--- src/rtl/conv_pkg.sv ---
// Shared constants and types for the 3x3 convolution engine: default geometry,
// weight-port address map and the kernel tap storage type.
package conv_pkg;

    localparam int DEFAULT_DATA_W = 8;
    localparam int DEFAULT_ACC_W  = 20;
    localparam int DEFAULT_IMG_W  = 226;
    localparam int DEFAULT_IMG_H  = 226;

    localparam int TAP_W    = 8;
    localparam int BIAS_W   = 16;
    localparam int NUM_TAPS = 9;

    localparam logic [3:0] W_ADDR_TAP_LAST = 4'd8;
    localparam logic [3:0] W_ADDR_BIAS     = 4'd9;

    typedef logic signed [TAP_W-1:0] tap_t;
    typedef tap_t [NUM_TAPS-1:0]     tap_array_t;

endpackage

--- src/rtl/conv_row_mac.sv ---
// One kernel row: three unsigned-pixel x signed-tap products registered in stage 1,
// their sign-extended sum registered in stage 2.
module conv_row_mac
    import conv_pkg::*;
#(
    parameter int DATA_W = DEFAULT_DATA_W,
    parameter int ACC_W  = DEFAULT_ACC_W
) (
    input  logic                     clk,
    input  logic                     rst,
    input  logic [DATA_W-1:0]        pix_0,
    input  logic [DATA_W-1:0]        pix_1,
    input  logic [DATA_W-1:0]        pix_2,
    input  logic signed [TAP_W-1:0]  tap_0,
    input  logic signed [TAP_W-1:0]  tap_1,
    input  logic signed [TAP_W-1:0]  tap_2,
    output logic signed [ACC_W-1:0]  row_sum
);

    localparam int PROD_W = DATA_W + 1 + TAP_W;

    logic [DATA_W-1:0]        pix [3];
    logic signed [TAP_W-1:0]  tap [3];
    logic signed [PROD_W-1:0] prod_d [3];
    logic signed [PROD_W-1:0] prod_q [3];
    logic signed [ACC_W-1:0]  sum_d;
    logic signed [ACC_W-1:0]  sum_q;

    assign pix[0] = pix_0;
    assign pix[1] = pix_1;
    assign pix[2] = pix_2;
    assign tap[0] = tap_0;
    assign tap[1] = tap_1;
    assign tap[2] = tap_2;

    // Pixels are zero-extended by one bit so they multiply as non-negative signed values.
    always_comb begin
        for (int i = 0; i < 3; i++) begin
            prod_d[i] = PROD_W'($signed({1'b0, pix[i]})) * PROD_W'(tap[i]);
        end
        sum_d = ACC_W'(prod_q[0]) + ACC_W'(prod_q[1]) + ACC_W'(prod_q[2]);
    end

    always_ff @(posedge clk) begin
        if (rst) begin
            for (int i = 0; i < 3; i++) begin
                prod_q[i] <= '0;
            end
            sum_q <= '0;
        end else begin
            for (int i = 0; i < 3; i++) begin
                prod_q[i] <= prod_d[i];
            end
            sum_q <= sum_d;
        end
    end

    assign row_sum = sum_q;

endmodule

--- src/rtl/conv3x3_mac.sv ---
// Pipelined 3x3 convolution (3 register stages) with raster in-frame tagging.
// Define CONV3X3_RELU_EN to clamp negative results to zero in the output stage.
module conv3x3_mac
    import conv_pkg::*;
#(
    parameter int IMG_W  = DEFAULT_IMG_W,
    parameter int IMG_H  = DEFAULT_IMG_H,
    parameter int DATA_W = DEFAULT_DATA_W,
    parameter int ACC_W  = DEFAULT_ACC_W
) (
    input  logic                    clk,
    input  logic                    rst,
    input  logic                    frame_start,
    input  logic                    in_valid,
    input  logic [DATA_W-1:0]       pixel_00,
    input  logic [DATA_W-1:0]       pixel_01,
    input  logic [DATA_W-1:0]       pixel_02,
    input  logic [DATA_W-1:0]       pixel_10,
    input  logic [DATA_W-1:0]       pixel_11,
    input  logic [DATA_W-1:0]       pixel_12,
    input  logic [DATA_W-1:0]       pixel_20,
    input  logic [DATA_W-1:0]       pixel_21,
    input  logic [DATA_W-1:0]       pixel_22,
    input  logic                    w_we,
    input  logic [3:0]              w_addr,
    input  logic [15:0]             w_data,
    output logic                    out_valid,
    output logic signed [ACC_W-1:0] out_data,
    output logic                    out_last
);

    localparam int COL_W = $clog2(IMG_W);
    localparam int ROW_W = $clog2(IMG_H);

    tap_array_t               taps_q, taps_d;
    logic signed [BIAS_W-1:0] bias_q, bias_d;
    logic [COL_W-1:0]         col_q, col_d, cur_col;
    logic [ROW_W-1:0]         row_q, row_d, cur_row;
    logic                     win_valid, win_last;

    logic                     v1_q, v1_d, l1_q, l1_d;
    logic                     v2_q, v2_d, l2_q, l2_d;
    logic signed [BIAS_W-1:0] bias1_q, bias1_d, bias2_q, bias2_d;

    logic signed [ACC_W-1:0]  row0_sum, row1_sum, row2_sum, final_sum;
    logic signed [ACC_W-1:0]  out_data_q, out_data_d;
    logic                     out_valid_q, out_valid_d;
    logic                     out_last_q, out_last_d;

    always_comb begin
        taps_d = taps_q;
        bias_d = bias_q;
        if (w_we) begin
            if (w_addr <= W_ADDR_TAP_LAST) begin
                taps_d[w_addr] = w_data[TAP_W-1:0];
            end else if (w_addr == W_ADDR_BIAS) begin
                bias_d = w_data;
            end
        end
    end

    // frame_start re-homes the raster position before the current window is classified.
    always_comb begin
        cur_col = frame_start ? '0 : col_q;
        cur_row = frame_start ? '0 : row_q;
        col_d   = cur_col;
        row_d   = cur_row;
        if (in_valid) begin
            if (cur_col == COL_W'(IMG_W - 1)) begin
                col_d = '0;
                row_d = (cur_row == ROW_W'(IMG_H - 1)) ? '0 : cur_row + ROW_W'(1);
            end else begin
                col_d = cur_col + COL_W'(1);
            end
        end
        win_valid = in_valid && (cur_col >= COL_W'(2)) && (cur_row >= ROW_W'(2));
        win_last  = win_valid && (cur_col == COL_W'(IMG_W - 1)) && (cur_row == ROW_W'(IMG_H - 1));
    end

    conv_row_mac #(.DATA_W(DATA_W), .ACC_W(ACC_W)) u_row0 (
        .clk(clk), .rst(rst),
        .pix_0(pixel_00), .pix_1(pixel_01), .pix_2(pixel_02),
        .tap_0(taps_q[0]), .tap_1(taps_q[1]), .tap_2(taps_q[2]),
        .row_sum(row0_sum)
    );

    conv_row_mac #(.DATA_W(DATA_W), .ACC_W(ACC_W)) u_row1 (
        .clk(clk), .rst(rst),
        .pix_0(pixel_10), .pix_1(pixel_11), .pix_2(pixel_12),
        .tap_0(taps_q[3]), .tap_1(taps_q[4]), .tap_2(taps_q[5]),
        .row_sum(row1_sum)
    );

    conv_row_mac #(.DATA_W(DATA_W), .ACC_W(ACC_W)) u_row2 (
        .clk(clk), .rst(rst),
        .pix_0(pixel_20), .pix_1(pixel_21), .pix_2(pixel_22),
        .tap_0(taps_q[6]), .tap_1(taps_q[7]), .tap_2(taps_q[8]),
        .row_sum(row2_sum)
    );

    // Bias travels with its window so a mid-stream bias write affects only later windows.
    always_comb begin
        v1_d    = win_valid;
        l1_d    = win_last;
        bias1_d = bias_q;
        v2_d    = v1_q;
        l2_d    = l1_q;
        bias2_d = bias1_q;
        final_sum = row0_sum + row1_sum + row2_sum + ACC_W'(bias2_q);
`ifdef CONV3X3_RELU_EN
        out_data_d = final_sum[ACC_W-1] ? '0 : final_sum;
`else
        out_data_d = final_sum;
`endif
        out_valid_d = v2_q;
        out_last_d  = l2_q;
    end

    always_ff @(posedge clk) begin
        if (rst) begin
            taps_q      <= '0;
            bias_q      <= '0;
            col_q       <= '0;
            row_q       <= '0;
            v1_q        <= 1'b0;
            l1_q        <= 1'b0;
            bias1_q     <= '0;
            v2_q        <= 1'b0;
            l2_q        <= 1'b0;
            bias2_q     <= '0;
            out_data_q  <= '0;
            out_valid_q <= 1'b0;
            out_last_q  <= 1'b0;
        end else begin
            taps_q      <= taps_d;
            bias_q      <= bias_d;
            col_q       <= col_d;
            row_q       <= row_d;
            v1_q        <= v1_d;
            l1_q        <= l1_d;
            bias1_q     <= bias1_d;
            v2_q        <= v2_d;
            l2_q        <= l2_d;
            bias2_q     <= bias2_d;
            out_data_q  <= out_data_d;
            out_valid_q <= out_valid_d;
            out_last_q  <= out_last_d;
        end
    end

    assign out_valid = out_valid_q;
    assign out_data  = out_data_q;
    assign out_last  = out_last_q;

endmodule

--- config.mk ---
export PLATFORM = asap7
export DESIGN_NAME = conv3x3_mac
export DESIGN_NICKNAME = d
export VERILOG_FILES = /design/src/rtl/conv_pkg.sv /design/src/rtl/conv_row_mac.sv /design/src/rtl/conv3x3_mac.sv
export SDC_FILE = /design/constraint.sdc
export NUM_CORES = 2
export LEC_CHECK = 0
export BUFFER_PORTS_ARGS = -buffer_cell BUFx2_ASAP7_75t_R
export CAP_MARGIN = 15
export CORE_MARGIN = 1.5
export CORE_UTILIZATION = 58
export CORNER = BC
export DETAILED_ROUTE_END_ITERATION = 8
export HOLD_SLACK_MARGIN = 15.0
export PLACE_DENSITY = 0.9
export SLEW_MARGIN = 20
export SYNTH_ARGS = -nofsm -noshare
export SYNTH_HDL_FRONTEND = slang
export SYNTH_SLANG_ARGS = --single-unit
export TNS_END_PERCENT = 100
--- constraint.sdc ---
# times in ps, capacitances in fF
create_clock -name clk -period 540 [get_ports clk]
set_input_delay 54 -clock clk [delete_from_list [all_inputs] [get_ports clk]]
set_output_delay 54 -clock clk [all_outputs]
set_load 5 [all_outputs]
Yosys cells after proc, flatten, opt, wreduce, memory -nomap -nowiden. Memory sizes are Yosys's and may differ from the RTL's. Index checks and enable logic that the tools add are counted.

Register bits after elaboration: 222. Bits in writable memories: 153. Input bits: 97. Output and inout bits: 22. Word-level logic and storage cells: 94. Memories kept: 3.

Add/subtract/negate cells: 11. Multipliers: 9. Order comparisons: 5. Eq/ne operators: 3. Multiplexer cells: 22. Bitwise logic cells: 10. Reductions and logical operators: 7.

Memory list: u_row0.prod_q (depth 3, width 17, rd ports 3, clocked after memory_dff 0, wr ports 3, line conv_row_mac.sv:25) `logic signed [PROD_W-1:0] prod_q [3];`; u_row1.prod_q (depth 3, width 17, rd ports 3, clocked after memory_dff 0, wr ports 3, line conv_row_mac.sv:25); u_row2.prod_q (depth 3, width 17, rd ports 3, clocked after memory_dff 0, wr ports 3, line conv_row_mac.sv:25).

Operators by type and width (count): 9-bit by 8-bit multiplier with 17-bit output (9); 17-bit 2-to-1 mux (9); 72-bit bitwise mux (1); 8-bit 2-to-1 mux (8); 18-bit by 17-bit adder with 19-bit output (3); 17-bit by 17-bit adder with 18-bit output (3); 20-bit adder (2); 8-bit demux with 4-bit select (1); 20-bit by 16-bit adder with 20-bit output (1); 8-bit by 1-bit adder with 8-bit output, second input constant (2); 8-bit == test, second input constant (2); 8-bit by 2-bit >= comparator with 1-bit output, second input constant (2); 1-bit bitwise OR (9); 1-bit logical AND (5); 4-bit by 5-bit less-than comparator with 1-bit output, second input constant (1); 4-bit == test, second input constant (1); 4-bit by 1-bit >= comparator with 1-bit output, second input constant (1); 4-bit less-or-equal comparator, second input constant (1); 1-bit 2-to-1 mux (3); 3-bit AND reduction (1); 2-bit AND reduction (1); 1-bit inverter (1).

Longest topological paths before layout.
Depth in word-level cells: 6. Depth in mapped cells: 21.

Hierarchy. Synthesis repeated with hierarchy kept, for this count alone.

Cell total of the unflattened synthesis: 4493. Area total of the unflattened synthesis: 537.535 um^2.

Modules (own cells, without submodules): conv_row_mac at u_row0 (instances 1, cells an instance 1198, area each 140.712 um^2, seq. area each 20.120 um^2); conv_row_mac at u_row1 (instances 1, cells an instance 1185, area each 138.641 um^2, seq. area each 20.120 um^2); conv_row_mac at u_row2 (instances 1, cells an instance 1185, area each 138.612 um^2, seq. area each 20.120 um^2); conv3x3_mac (instances 1, cells an instance 925, area each 119.571 um^2, seq. area each 47.239 um^2).

Worst setup path after synthesis. OpenSTA, ideal clock, no wires.

Kind: input to register. Start: input pixel_00[0]. End: memory u_row0.prod_q[0][14] (netlist name). Library setup time: 15.0 ps. Arrival time: 512.2 ps. Slack: 12.8 ps. Stages: 19. Buffers on the path: 1. Cell sequence: BUFx2 > AND2x2 > FAx1 > INVx1 > FAx1 > XOR2x2 > FAx1 > INVx1 > FAx1 > MAJx2 > OA221x2 > OAI21x1 > MAJx2 > AO221x1 > NAND2x1 > NAND2x1 > MAJx2 > XOR2x2 > AND2x2.

RTL lines: start: declaration (line conv3x3_mac.sv:15) `input logic [DATA_W-1:0] pixel_00,`; end: declaration (line conv_row_mac.sv:25).

==> out/metrics.yaml <==
clocking:
  clockBufferDepth: 3
  clockRootBuffer: "BUFx8"
  cts_tree: "built"
  clk_latency_ps: 74
  cts_buffers: 21
  htree_levels: 1
  clk_pin_slew_worst_paths_ps: 17
  cts.sinks: 364
grt:
  grt_use_total_pct: 10.5
  grt_pass1_vias: 31000
  grt_max_degree: 79
  grt.overflow.total: 0
  grt_pass1_wl_mm: 15.0
yosys:
  ys_seq_elements: 364
  synth_area_sq_um: 507
  synthCells: 4214
  seq_area_frac_synth_pct: 20.9
  syn_avg_cell_area_sq_um: 0.120
  synthesis.nets: 4723
  synthDistinctLibCells: 43
  ys_warn_count: 4
routing:
  route.detailed.drc: 0
  vias: 32500
  first_iter_violations: 814
  m2Wirelength_mm: 3.06
  drtAntennaViolNets: 0
  viasPerCell: 7.08
  m3WireLength_mm: 4.92
  wl_mm: 9.22
  wl_m4_mm: 1.04
  wl_per_cell_microns: 2.01
  drtPass1Iterations: 4
outcome:
  status: "finished, final reports clean"
finish:
  nets: 4811
  layout_commonest_cell: "INVx1"
  antennaDiodeCount: 0
  drive_gt1_share_pct: 42.0
  layout_common_cells: "INVx1 (847), AND2x2 (537), FAx1 (412)"
  syn_to_final_growth_pct: 4.59
setup_path:
  arrival_ps: 586
  crit_path_start_kind: "flip-flop"
  slowest_stage: "FAx1"
  crit_type: "reg -> reg"
  crit_path_end_kind: "flip-flop"
  worstPathRequired_ps: 601
  crit_path_max_fanout: 8
  path_cells: "INVx1, NAND2x1, FAx1, OA21x2, NOR2x1, FAx1, INVx1, FAx1, INVx1, FAx1, MAJx2, MAJx2, MAJx2, MAJx2, OA21x2, OA21x2, OR3x1, OA21x2, AOI21x1, OA21x2"
  slowest_delay_ps: 54
  crit_top_cell: "OA21x2"
timing:
  rsz0062_at_grt: "false"
  hold_violations: 0
  fin_skew_ps: 9.12
  finalMaxSlewViolations: 0
  min_period_ps: 524
  post-route-period-util_pct: 97.1
  slew_headroom_pct: 32.7
  fmaxAchievable_mhz: 1910
  setup_viol: 0
  worst_pin_slew_ps: 215
  setup_tns_ps: 0
power:
  powerDensity_nw_per_um2: 4680
  finalPower_mw: 2.48
  power.leakage_nw: 401
  ir_worst_vdd_mv: 3.38
run:
  cap_violations: 0
floorplanning:
  die_w_microns: 32.6
  num_rows: 109
  design.core.area_sq_um: 869
  die_area_sq_um: 1060
  die_y_microns: 32.6
  num_io_pins: 119
  initial_core_util_pct: 58.3
place:
  gp_congestion: 0.598
  dp_hpwl_mm: 7.57
  port-buffer-count: 118
min_path:
  hold_class: "in -> reg"
Yosys cell counts, drive strengths merged:
| master | instances | share of area [%] |
|---|---|---|
| AO22 | 12 | 0.31 |
| OR3 | 64 | 1.1 |
| AOI21 | 21 | 0.48 |
| AND3 | 116 | 2.0 |
| MAJ | 157 | 4.1 |
| AO31 | 1 | 0.046 |
| OA211 | 168 | 3.9 |
| AND2 | 537 | 9.3 |
| OAI21 | 37 | 0.85 |
| NAND2 | 234 | 4.0 |
| OA31 | 4 | 0.17 |
| OR2 | 97 | 1.7 |
| OR4 | 10 | 0.20 |
| AO32 | 5 | 0.12 |
| OA21 | 112 | 2.3 |
| OA222 | 1 | 0.035 |
| AOI211 | 8 | 0.28 |
| OAI22 | 12 | 0.35 |
| AO21 | 82 | 1.4 |
| AND5 | 6 | 0.14 |
| NOR3 | 10 | 0.32 |
| BUF | 155 | 2.3 |
| OA22 | 17 | 0.49 |
| AOI22 | 2 | 0.058 |
| XOR2 | 128 | 4.0 |
| OA221 | 8 | 0.37 |
| OR5 | 4 | 0.092 |
| FA | 412 | 17 |
| AND4 | 20 | 0.41 |
| XNOR2 | 314 | 9.9 |
| DFFHQN | 364 | 21 |
| INV | 850 | 7.3 |
| AO221 | 9 | 0.26 |
| AOI221 | 2 | 0.081 |
| NAND3 | 4 | 0.13 |
| NOR2 | 231 | 4.0 |
area by class of cell:
cell class                 instances  area, sq um
multi-input combinational       2845          352
timing repair buffer             220         17.2
inverter                         850         37.2
clock buffer                      23         6.53
sequential                       364          106
tap                              273         7.96
clock inverter                    15         3.27
fill                            3906          339
layer usage:
metal / vias up / share of wire (%) / GRT usage, %
M7: - / 0 / 0
M6: 0 / 0 / 0
M2: 18300 / 33 / 23.8
M3: 1842 / 53 / 23.1
M1: 12200 / - / -
M5: 0 / 2.2 / 1.43
M4: 144 / 11 / 2.07
state kept, by name, indices dropped and copies added, names as in the netlist, 8 cells and up:
register        flops
u_row1.prod_q      48
taps_q             72
col_q               8
row_q               8
u_row2.row_sum     19
u_row1.row_sum     19
u_row0.prod_q      48
u_row2.prod_q      49
bias1_q            16
out_data           20
bias2_q            16
u_row0.row_sum     19
bias1_d            16
stage by stage:
step	area [sq um]	hold slack [ps]	cells	setup slack, ps	utilization, %
finish	530	20.9	4590	15.7	61.0
global route	530	17.4	4590	0.359	61.0
CTS	529	15.2	4577	10.4	60.9
detailed placement	516	33.1	4500	6.31	59.4
global placement	516	32.9	4500	14.5	59.4
floorplan	507	32.8	4214	12.8	-
kinds of logic after synthesis:
family                   share of synthesized area [%]
AND/OR/NAND/NOR                                   23.4
buffers and inverters                             9.65
XOR/XNOR                                          14.0
AO/OA/AOI/OAI                                     11.4
adder cells (fa/ha/maj)                           20.6
flip-flops                                        20.9
path summary, 6_finish.rpt:
path | from | end | slack, ps | depth (start not counted)
worst max-delay path | taps_q[26] | u_row1.prod_q[0][13] | 16 | 20
worst min-delay path | w_data[4] | taps_q[52] | 21 | 2
worst max register to register | taps_q[26] | u_row1.prod_q[0][13] | 16 | 20
worst min register to register | bias1_q[6] | bias2_q[6] | 28 | 1
power breakdown:
part | total, mW | switching, mW | internal [mW] | leakage [nW]
clock network | 0.795 | 0.422 | 0.373 | 8.30
registers | 1.09 | 0.0167 | 1.07 | 59.9
logic | 0.601 | 0.329 | 0.272 | 333
worst max-delay path: cells and delay by family, from the launching register on:
kind	cells	cell delay (ps)
adder cells (fa/ha/maj)	8	255
AND/OR/NAND/NOR	3	54
flip-flops	1	44
buffers and inverters	3	55
AO/OA/AOI/OAI	6	101
what timing repair did:
action	CTS	global route
gates resized for setup	0	1
setup endpoints to repair	0	6
setup buffers	0	13
hold endpoints to repair	33	0
hold buffers	39	0
(Power assumes the default switching activity.)
